### config.mk
export PLATFORM = asap7
export DESIGN_NAME = regfile_mp
export DESIGN_NICKNAME = d
export VERILOG_FILES = /design/src/rtl/regfile_pkg.sv /design/src/rtl/regfile_read_port.sv /design/src/rtl/regfile_mp.sv
export SDC_FILE = /design/constraint.sdc
export NUM_CORES = 1
export LEC_CHECK = 0
export BUFFER_PORTS_ARGS = -buffer_cell BUFx4_ASAP7_75t_R
export CAP_MARGIN = 10
export CORE_UTILIZATION = 30
export CORNER = BC
export CTS_CLUSTER_SIZE = 14
export DETAILED_ROUTE_END_ITERATION = 6
export PLACE_DENSITY = 0.52
export SLEW_MARGIN = 20
export SYNTH_ARGS = -nofsm -noshare
export SYNTH_HDL_FRONTEND = slang
export SYNTH_HIERARCHICAL = 1
export SYNTH_MINIMUM_KEEP_SIZE = 0
export SYNTH_SLANG_ARGS = --single-unit
### constraint.sdc
# times in ps, capacitances in fF
create_clock -name clk -period 370 [get_ports clk]
set_input_delay 18.5 -clock clk [delete_from_list [all_inputs] [get_ports clk]]
set_output_delay 18.5 -clock clk [all_outputs]
set_load 5 [all_outputs]
### src/rtl/regfile_pkg.sv
// -----------------------------------------------------------------------------
// regfile_pkg
// Shared definitions for the multi-port register file: the controller state
// encoding and the default geometry / stack-pointer constants.
// No ports (package).
// -----------------------------------------------------------------------------
package regfile_pkg;

    // CLEAR walks every entry writing its post-reset value; RUN is normal use.
    typedef enum logic {
        CLEAR = 1'b0,
        RUN   = 1'b1
    } state_e;

    localparam int unsigned DEF_DATA_W  = 32;
    localparam int unsigned DEF_ADDR_W  = 5;
    localparam int unsigned DEF_SP_IDX  = 29;
    localparam int unsigned DEF_SP_INIT = 252;

endpackage

### src/rtl/regfile_read_port.sv
// -----------------------------------------------------------------------------
// regfile_read_port
// One combinational read lane: forces zero while initialising or when the
// zero register is addressed, and optionally forwards the write in flight.
//
// Ports:
//   rd_addr_i  in   ADDR_W  index being read on this lane
//   rd_raw_i   in   DATA_W  array content at rd_addr_i
//   run_i      in   1       controller is in RUN
//   wr_en_i    in   1       a user write will commit on the next edge
//   wr_addr_i  in   ADDR_W  index of that write
//   wr_data_i  in   DATA_W  data of that write
//   rd_data_o  out  DATA_W  lane result
// -----------------------------------------------------------------------------
module regfile_read_port
    import regfile_pkg::*;
#(
    parameter int unsigned DATA_W = DEF_DATA_W,
    parameter int unsigned ADDR_W = DEF_ADDR_W,
    parameter int unsigned BYPASS = 1
) (
    input  logic [ADDR_W-1:0] rd_addr_i,
    input  logic [DATA_W-1:0] rd_raw_i,
    input  logic              run_i,
    input  logic              wr_en_i,
    input  logic [ADDR_W-1:0] wr_addr_i,
    input  logic [DATA_W-1:0] wr_data_i,
    output logic [DATA_W-1:0] rd_data_o
);

    always_comb begin
        // NOTE: assigning a default first means every path drives the output,
        // so no latch can be inferred.
        rd_data_o = rd_raw_i;
        if (!run_i || rd_addr_i == '0) begin
            rd_data_o = '0;
        end else if (BYPASS != 0 && wr_en_i && wr_addr_i == rd_addr_i) begin
            rd_data_o = wr_data_i;
        end
    end

endmodule

### src/rtl/regfile_mp.sv
// -----------------------------------------------------------------------------
// regfile_mp
// Register file with one write port and NUM_RD combinational read ports.
// After reset a CLEAR phase walks all entries (stack pointer gets SP_INIT,
// everything else 0) before 'ready' rises and normal writes are accepted.
//
// Ports:
//   clk            in   1              rising-edge clock
//   rst            in   1              synchronous, active-high reset
//   RegWrite       in   1              write enable
//   WriteRegister  in   ADDR_W         write index
//   WriteData      in   DATA_W         write data
//   ReadRegister   in   NUM_RD*ADDR_W  read indices, lane k at [k*ADDR_W +: ADDR_W]
//   ReadData       out  NUM_RD*DATA_W  read data,    lane k at [k*DATA_W +: DATA_W]
//   ready          out  1              initialisation complete
// -----------------------------------------------------------------------------
module regfile_mp
    import regfile_pkg::*;
#(
    parameter int unsigned DATA_W  = DEF_DATA_W,
    parameter int unsigned ADDR_W  = DEF_ADDR_W,
    parameter int unsigned NUM_RD  = 2,
    parameter int unsigned BYPASS  = 1,
    parameter int unsigned SP_IDX  = DEF_SP_IDX,
    parameter int unsigned SP_INIT = DEF_SP_INIT
) (
    input  logic                     clk,
    input  logic                     rst,
    input  logic                     RegWrite,
    input  logic [ADDR_W-1:0]        WriteRegister,
    input  logic [DATA_W-1:0]        WriteData,
    input  logic [NUM_RD*ADDR_W-1:0] ReadRegister,
    output logic [NUM_RD*DATA_W-1:0] ReadData,
    output logic                     ready
);

    localparam int unsigned DEPTH = 2 ** ADDR_W;

    logic [DATA_W-1:0] mem_q [DEPTH];

    state_e            state_q;
    logic [ADDR_W-1:0] idx_q;
    logic              ready_q;

    logic              run;
    logic              user_wr;
    logic              mem_we;
    logic [ADDR_W-1:0] mem_waddr;
    logic [DATA_W-1:0] mem_wdata;

    assign run   = (state_q == RUN);
    assign ready = ready_q;

    // A user write that will really commit; also what read lanes forward.
    assign user_wr = run && !rst && RegWrite && (WriteRegister != '0);

    // Single write port shared by the CLEAR walker and user writes.
    always_comb begin
        mem_we    = 1'b0;
        mem_waddr = WriteRegister;
        mem_wdata = WriteData;
        if (!rst) begin
            if (state_q == CLEAR) begin
                mem_we    = 1'b1;
                mem_waddr = idx_q;
                // Full-width compare: an SP_IDX outside the array selects nothing.
                mem_wdata = (32'(idx_q) == SP_IDX) ? DATA_W'(SP_INIT) : '0;
            end else begin
                mem_we = user_wr;
            end
        end
    end

    // Controller: state, walk index and registered ready.
    always_ff @(posedge clk) begin
        if (rst) begin
            state_q <= CLEAR;
            idx_q   <= '0;
            ready_q <= 1'b0;
        end else begin
            case (state_q)
                CLEAR: begin
                    if (idx_q == {ADDR_W{1'b1}}) begin
                        state_q <= RUN;
                        ready_q <= 1'b1;
                    end else begin
                        idx_q <= idx_q + 1'b1;
                    end
                end
                RUN: begin
                    state_q <= RUN;
                end
                default: begin
                    state_q <= CLEAR;
                    idx_q   <= '0;
                    ready_q <= 1'b0;
                end
            endcase
        end
    end

    // NOTE: the storage array has no reset term; contents become defined by
    // the CLEAR walk, which keeps it mappable to distributed RAM.
    always_ff @(posedge clk) begin
        if (mem_we) begin
            mem_q[mem_waddr] <= mem_wdata;
        end
    end

    for (genvar k = 0; k < NUM_RD; k++) begin : g_rd
        logic [ADDR_W-1:0] rd_addr;
        assign rd_addr = ReadRegister[k*ADDR_W +: ADDR_W];

        regfile_read_port #(
            .DATA_W (DATA_W),
            .ADDR_W (ADDR_W),
            .BYPASS (BYPASS)
        ) u_rd (
            .rd_addr_i (rd_addr),
            .rd_raw_i  (mem_q[rd_addr]),
            .run_i     (run),
            .wr_en_i   (user_wr),
            .wr_addr_i (WriteRegister),
            .wr_data_i (WriteData),
            .rd_data_o (ReadData[k*DATA_W +: DATA_W])
        );
    end

endmodule

==> results.txt, run 1 <==
share of cells above drive strength 1: 0.2848
Design Area, Final: 968.2 sq um
Leak: 646.2 nW
Multi-input gate area: 518.0 sq um
DRC errors left: 0
H-tree depth: 3
die area: 0.003265 sq mm
RSZ-0062 raised after global routing: no
Post-Syn Instances: 7,428
Core ar.: 0.003019 sq mm
Post-DRT Antenna Nets: 0
r2r setup slk: 33 ps
FMAX: 2.758 GHz
Slew HR: 0.3826
Inserted Diodes: 0
Die Width: 57.14 microns
First DRT Iteration DRCs: 2,235
Initial Util: 0.3021
synthesized area: 912.1 sq um
hpwl dp: 23.81 mm
Reg clk slew, reported paths: 11 ps
CTS max path bufs: 3
fin crit period: 362.6 ps
Avg Cell Area, Syn: 0.1228 sq um
placed cells: 7,718
Final Setup Violations: 0
Port-buffer cells: 114
max cap viols: 0
Worst setup EP type: output pin
global-route wire length before repair: 50.18 mm
TritonCTS clock tree: done
crit path DAT: 344 ps
worst path required time: 352 ps
Routed wire per std cell: 4.793 microns
area grow syn2layout: 6.153%
Worst Setup Start Kind: input pin
Final Instance Count excl. Fillers: 7,950
Hold WS: 5.702 ps
area post-placement: 919.1 sq um
Pins Over Slew Limit: 0
CP max FO: 60
Root Driver: BUFx16f
Fillers: 13,604
WL final: 38.11 mm
synth unique cells: 42
Syn. warnings: 34
vias in the first global route: 65,080
DRT Pass-1 Iters: 6
Vias per Instance: 10.24
worst-margin pin slew: 197.6 ps
Seq. cell area: 300.7 sq um
number of synthesized register bits: 1,031
routability cong.: 0.6161
Cell Pwr Density: 15,650 mW/mm^2
DR vias: 81,423
worst setup path category: in2out
Peak VDD IR: 5.864 mV
Clock Latency Late Sink: 88 ps
largest net degree at the start of global routing: 81
die height: 57.14 microns
PnR Total Power: 15.15 mW
fin crit share: 0.9800
Clock Skew: 11.68 ps
layout net count: 7,386
# rows: 203
TritonCTS Sinks: 1,031
Mapped Nets: 7,478
setup TNS: 0 ps
worst hold path type: in2reg
Top Ports: 115
sequential area share after synthesis: 0.3296
grt ovf: 0
Num CTS Buffers: 83
Fin. Hold Viols: 0
status: completed
gr usage total: 0.1330
Yosys cell counts, drive strengths merged:
cell type  number  area, sq um
NAND2        1113        97.42
DFFHQN       1031        300.6
BUF           874        73.00
OA211         848        98.91
OR3           593        51.88
INV           502        22.09
AOI21         480        55.99
OAI21         395        46.07
AND4          372        37.97
AO21          235        20.66
OA21          173        17.66
OR4           149        15.27
AND3          134        11.72
AND5          129        15.22
AO33           90        13.12
NOR2           84        8.340
OR2            70        6.124
AND2           51        4.461
AO221          51        7.436
AOI22          17        2.479
AO32           10        1.166
NAND3           7        1.123
XNOR2           5       0.8602
AO22            3       0.3937
NOR3            3       0.4811
AO211           2       0.4666
AO222           2       0.3499
AOI211          2       0.3499
OA222           2       0.3499
OR5             1       0.1166
final timing paths:
path / startpoint / endpoint / cells after the start
worst max-delay path: ReadRegister[1] / ReadData[18] / 9
worst min-delay path: WriteData[2] / mem_q[20][2] / 6
worst max register to register: run / mem_q[29][9] / 7
worst min register to register: mem_q[4][28] / mem_q[4][28] / 1
state kept, by name, summed over array words and instances, names as in the netlist:
name   cells
mem_q   1024
idx_q      5
ready      1
run        1
critical path: stages:
cell     delay, ps
BUFx12          18
BUFx6f          44
OA211x2         46
OR3x1           22
AO33x2          31
AO221x1         30
AND3x1          15
OR2x2           16
BUFx4           21
cell type report:
class                      instances  area share
multi-input combinational       5022      0.5350
tap                              611     0.01840
timing repair buffer             696     0.07413
inverter                         502     0.02292
clock inverter                     2   0.0003012
sequential                      1031      0.3105
clock buffer                      86     0.03873
through the flow:
stage,setup slack (ps),utilization
2_1_floorplan,133.7,-
3_3_place_gp,26.36,0.3042
3_5_place_dp,28.22,0.3044
4_1_cts,0.7638,0.3205
5_1_grt,3.953,0.3207
6_report,7.408,0.3207
where the power goes:
| group | total (mW) | switching [mW] | internal (mW) |
|---|---|---|---|
| clock | 4.79 | 1.71 | 3.08 |
| sequential | 6.87 | 1.02 | 5.85 |
| combinational | 3.49 | 1.77 | 1.71 |
placed cells by master (no fill, tap or decap), types with 106 or more instances in the layout:
cell,count
BUFx4,106
OR4x1,143
INVx1,490
DFFHQNx1,1030
BUFx6f,165
OAI21x1,395
BUFx3,278
NAND2x1,1109
BUFx2,133
AND5x1,128
AOI21x1,480
AND4x1,370
OA211x2,848
OR3x1,593
AO21x1,228
AND3x1,131
OA21x2,173
metal layers:
layer  track usage  wire length [microns]
M6        0.002487                     82
M4         0.05402                   5660
M2          0.3014                  13260
M5         0.02904                   1347
M3          0.2628                  17720
M7        0.001024                     34
logic make-up after synthesis:
kind of cell | Yosys count | synth area share
XOR/XNOR | 5 | 0.0009431
AO/OA/AOI/OAI | 2310 | 0.2910
buffers and inverters | 1376 | 0.1043
AND/OR/NAND/NOR | 2706 | 0.2742
flip-flops | 1031 | 0.3296
repair_timing:
item                                    in CTS  in global routing
gates cloned                                 1                  0
pin swaps                                    3                  0
setup buffers                                6                  0
endpoints found under the hold margin      583                  0
endpoints found under the setup margin      59                  2
gates resized for setup                     11                  1
hold buffers                               133                  0
(Power assumes the default switching activity.)
==> inputs of run 2 (changes only) <==
- clock period: 370 -> 430 ps (I/O delays scaled with it)
==> results.txt, run 2 (synthesis gave the netlist of run 1 again) <==
Clock Latency Late Sink: 86 ps
layout net count: 7,199
Pins Over Slew Limit: 0
Slew HR: 0.3245
Top Ports: 115
First DRT Iteration DRCs: 2,206
min-delay src: WriteData[0]
Leak: 623.3 nW
worst hold path type: in2reg
fin crit share: 0.9702
Design Area, Final: 947.5 sq um
fin crit period: 417.2 ps
critical path's slowest cell: OA211x2
Cell Pwr Density: 13,680 mW/mm^2
Hold Path End: mem_q[16][0]
Largest register FFs: 1,024
CP max stage delay: 60 ps
Inserted Diodes: 0
Final Instance Count excl. Fillers: 7,764
PnR Total Power: 12.96 mW
Clock Skew: 13.02 ps
Routed wire per std cell: 4.824 microns
routability cong.: 0.6018
Hold WS: 15.64 ps
Reg clk slew, reported paths: 12 ps
Die Width: 57.14 microns
Vias per Instance: 10.25
DR WL M3: 17.30 mm
placed cells: 7,573
die area: 0.003265 sq mm
# rows: 203
area grow syn2layout: 3.884%
setup TNS: 0 ps
area post-placement: 902.5 sq um
leading cell type in the layout, fill and taps excluded: NAND2x1
r2r endpoint: mem_q[13][24]
FMAX: 2.397 GHz
PnR worst setup slack: 12.83 ps
DRT Pass-1 Iters: 5
largest net degree at the start of global routing: 84
TritonCTS Sinks: 1,031
global-route wire length before repair: 49.50 mm
Post-Place Worst Slack: 54.22 ps
Post-CTS Setup Inserts: 0
commonest non-fill, non-tap cells in the layout: NAND2x1, DFFHQNx1, OA211x2
Largest Register: mem_q
most frequent CP cell: BUFx4
r2r setup slk: 52 ps
status: completed
gr usage total: 0.1307
Num CTS Buffers: 83
post-layout util: 0.3139
TritonCTS clock tree: done
share of cells above drive strength 1: 0.2662
Final Setup Violations: 0
DRC errors left: 0
worst path required time: 409 ps
WL final: 37.45 mm
Post-DRT Antenna Nets: 0
Port-buffer cells: 114
DR vias: 79,616
RSZ-0062 raised after global routing: no
Initial Util: 0.3021
crit path DAT: 396 ps
Core ar.: 0.003019 sq mm
hold path depth: 5
max cap viols: 0
hpwl dp: 22.39 mm
Worst setup EP type: output pin
Worst Setup Start Kind: input pin
CP Cell Sequence: BUFx4, BUFx6f, OA211x2, OR3x1, AO33x2, AO221x1, AND3x1, OR2x2, BUFx4
die height: 57.14 microns
largest registers: mem_q: 1024 flops, idx_q: 5 flops
M4 WL: 5.651 mm
vias in the first global route: 64,368
Peak VDD IR: 5.269 mV
worst-margin pin slew: 216.2 ps
r2r worst-path depth: 7
grt ovf: 0
Fin. Hold Viols: 0
RR Startpoint: run
wl on M2: 13.27 mm
worst setup path category: in2out
CP max FO: 49
CTS max path bufs: 3
H-tree depth: 3
Root Driver: BUFx16f
[run 2: cell type report]
cell class	instances	area (sq um)
Clock buffer	86	37.14
Fill cell	13494	2071
Clock inverter	3	0.3645
Inverter	502	22.18
Sequential cell	1031	300.7
Timing Repair Buffer	510	51.51
Multi-Input combinational cell	5021	517.9
Tap cell	611	17.82
[run 2: power breakdown]
| part | total [mW] | switching, mW | internal [mW] | leakage [nW] |
|---|---|---|---|---|
| logic | 2.95 | 1.51 | 1.43 | 436 |
| registers | 5.92 | 0.885 | 5.03 | 148 |
| clock network | 4.09 | 1.47 | 2.63 | 39.0 |
[run 2: layer usage]
metal,vias to the layer above,global-route usage,part of all wire
M6,6,0,0.00027
M4,733,0.05763,0.15
M7,-,0.001393,0.0012
M2,45337,0.2976,0.35
M3,7426,0.2563,0.46
M1,26096,-,-
M5,18,0.02630,0.031
[run 2: worst max path at each step]
| stage | start | to | slack [ps] | cells past startpoint |
|---|---|---|---|---|
| final | ReadRegister[7] | ReadData[52] | 13 | 9 |
| after CTS | run | ReadData[12] | 2 | 7 |
| after global placement | ReadRegister[7] | ReadData[52] | 54 | 9 |
| after detailed placement | ReadRegister[7] | ReadData[52] | 54 | 9 |
| after global routing | run | ReadData[12] | 4 | 7 |
| after floorplan | ReadRegister[1] | ReadData[27] | 188 | 11 |
[run 2: what timing repair did]
action	CTS	global route
hold endpoints to repair	277	0
endpoints found under the setup margin	16	0
hold buffers	101	0
resized for setup	2	0
[run 2: worst max-delay path: cells and delay by family]
| family | cells | cell delay, ps |
|---|---|---|
| AO/OA/AOI/OAI | 3 | 122 |
| AND/OR/NAND/NOR | 3 | 62 |
| buffers and inverters | 3 | 95 |
==> inputs of run 3 (changes only) <==
- SYNTH_HIERARCHICAL: 1 -> not set
- SYNTH_MINIMUM_KEEP_SIZE: 0 -> not set
==> results.txt, run 3 <==
Clock Skew: 7.154 ps
gr usage total: 0.1100
DRT Pass-1 Iters: 5
number of synthesized register bits: 1,031
TritonCTS clock tree: done
Post-synth top cells: NAND2x1, OA21x2, DFFHQNx1
Yosys top cell by area: DFFHQNx1
Final Instance Count excl. Fillers: 7,716
Largest register FFs: 1,024
fin crit period: 437.2 ps
grt ovf: 0
Inserted Diodes: 0
placed cells: 7,607
worst hold path type: in2reg
largest registers: mem_q: 1024 flops, idx_q: 5 flops
sw frac: 0.2785
Vias per Instance: 9.168
sequential area share after synthesis: 0.3393
Final Setup Violations: 5
largest net degree at the start of global routing: 80
DR vias: 70,742
Post-Syn Instances: 7,397
DRC errors left: 0
clock network power share: 0.299
TritonCTS Sinks: 1,031
status: finished with violations
FMAX: 2.288 GHz
critical path's slowest cell: OA211x2
Comb pwr share: 0.266
die height: 56.35 microns
H-tree depth: 3
share of cells above drive strength 1: 0.3891
Fin. Hold Viols: 0
WL final: 30.46 mm
Pins Over Slew Limit: 0
most frequent CP cell: AND3x1
Slew HR: 0.3558
Peak VDD IR: 4.688 mV
crit path DAT: 416 ps
max cap viols: 0
fin crit share: 1.017
global-route wire length before repair: 41.12 mm
leading cell type in the layout, fill and taps excluded: NAND2x1
die area: 0.003175 sq mm
synthesized area: 886.1 sq um
total net switching power: 3.779 mW
Post-DRT Antenna Nets: 0
RSZ-0062 raised after global routing: no
Core ar.: 0.002931 sq mm
Avg Cell Area, Syn: 0.1198 sq um
# rows: 200
worst path required time: 409 ps
Initial Util: 0.3024
Mapped Nets: 7,447
Seq pwr share: 0.435
internal power: 9.787 mW
area grow syn2layout: 3.702%
top-count cell post-synth: NAND2x1
Root Driver: BUFx16f
Worst setup EP type: output pin
vias in the first global route: 57,229
Reg clk slew, reported paths: 12 ps
Die Width: 56.35 microns
hpwl dp: 18.69 mm
post-layout util: 0.3136
worst setup path category: in2out
violated checks: setup timing
Synth Flop Type: DFFHQNx1
First DRT Iteration DRCs: 1,552
setup TNS: -30.14 ps
Worst Setup Start Kind: input pin
CP max stage delay: 60 ps
PnR worst setup slack: -7.150 ps
worst-margin pin slew: 206.1 ps
top cell type's share of synthesized area: 0.3393
Port-buffer cells: 114
Area contributors post-synth: DFFHQNx1, NAND2x1, OA21x2
CP max FO: 48
routability cong.: 0.5769
Largest Register: mem_q
Top Ports: 115
Cell Pwr Density: 14,760 mW/mm^2
layout net count: 7,158
Num CTS Buffers: 83
synth unique cells: 34
CTS max path bufs: 3
async set-or-reset flop fraction in the synthesized netlist: 0
Leak: 633.1 nW
commonest non-fill, non-tap cells in the layout: NAND2x1, OA21x2, DFFHQNx1
Clock Latency Late Sink: 77 ps
Fillers: 13,183
Routed wire per std cell: 3.948 microns
CP Cell Sequence: BUFx5, INVx4, BUFx6f, OA211x2, OR3x1, AND3x1, OR5x1, AND3x1, BUFx4
Syn. warnings: 1
-- run 3: cell families after synthesis --
kind of cell,count (synthesis),share of synthesized area
AOI/OAI and AO/OA,2473,0.3006
xor gates and xnor gates,11,0.001991
buffers and inverters,1282,0.09758
DFF,1031,0.3393
and+or+nand+nor,2600,0.2606
-- run 3: final cells by class --
cell class	count	area, sq um	share of cell area
multi-input cells	5084	499.7	0.5438
flip-flops and latches	1031	300.6	0.3272
repair buffers	377	39.89	0.04341
clock buffers	86	36.57	0.03979
inverters	531	23.40	0.02546
well taps	602	17.55	0.01910
clock inverters	5	1.196	0.001301
-- run 3: path summary, 6_finish.rpt --
| kind | startpoint | endpoint | cells after the start | slack, ps |
|---|---|---|---|---|
| worst min-delay path | WriteData[29] | mem_q[16][29] | 3 | 11 |
| worst max-delay path | ReadRegister[6] | ReadData[44] | 9 | -7 |
| worst max register to register | run | mem_q[16][11] | 6 | 79 |
| worst min register to register | mem_q[0][4] | mem_q[0][4] | 1 | 38 |
-- run 3: per-layer routing --
metal  vias to the layer above  part of all wire  wire length (microns)  track usage
M1                       24514                 -                      -            -
M2                       40801              0.38                  11480       0.2531
M3                        4955              0.50                  15200       0.2343
M4                         459             0.099                   3020      0.02622
M5                           9             0.025                    752      0.01872
M6                           4           0.00030                      9            0
M7                           -           0.00013                      4            0
-- run 3: timing repair --
item,in CTS,in global routing
gates resized for setup,0,1
endpoints found under the hold margin,183,0
endpoints found under the setup margin,0,5
hold buffers,18,0
setup buffers,0,0
-- run 3: power groups by stage --
stage                     logic [mW]  clock network (mW)  registers, mW
after global routing            3.74                4.19           5.95
after global placement          3.54                   0           6.00
after detailed placement        3.56                   0           6.00
final                           3.61                4.06           5.90
after CTS                       3.58                4.08           5.90
after floorplan                 3.26                   0           5.92
-- run 3: stage by stage --
stage               hold slack, ps  worst slack, ps  cell area, sq um  total power, mW
CTS                         0.3424            19.19             918.9            13.55
global placement             36.94            33.10             879.9            9.544
detailed placement           36.90            36.13             879.9            9.556
floorplan                    27.50            190.3             886.1            9.177
global route                 7.539            3.015             918.9            13.88
finish                       10.57           -7.150             918.9            13.57
-- run 3: critical path, delay by kind of cell --
kind                   cells  cell delay, ps
and+or+nand+nor            4              83
AOI/OAI and AO/OA          1              60
buffers and inverters      4             135
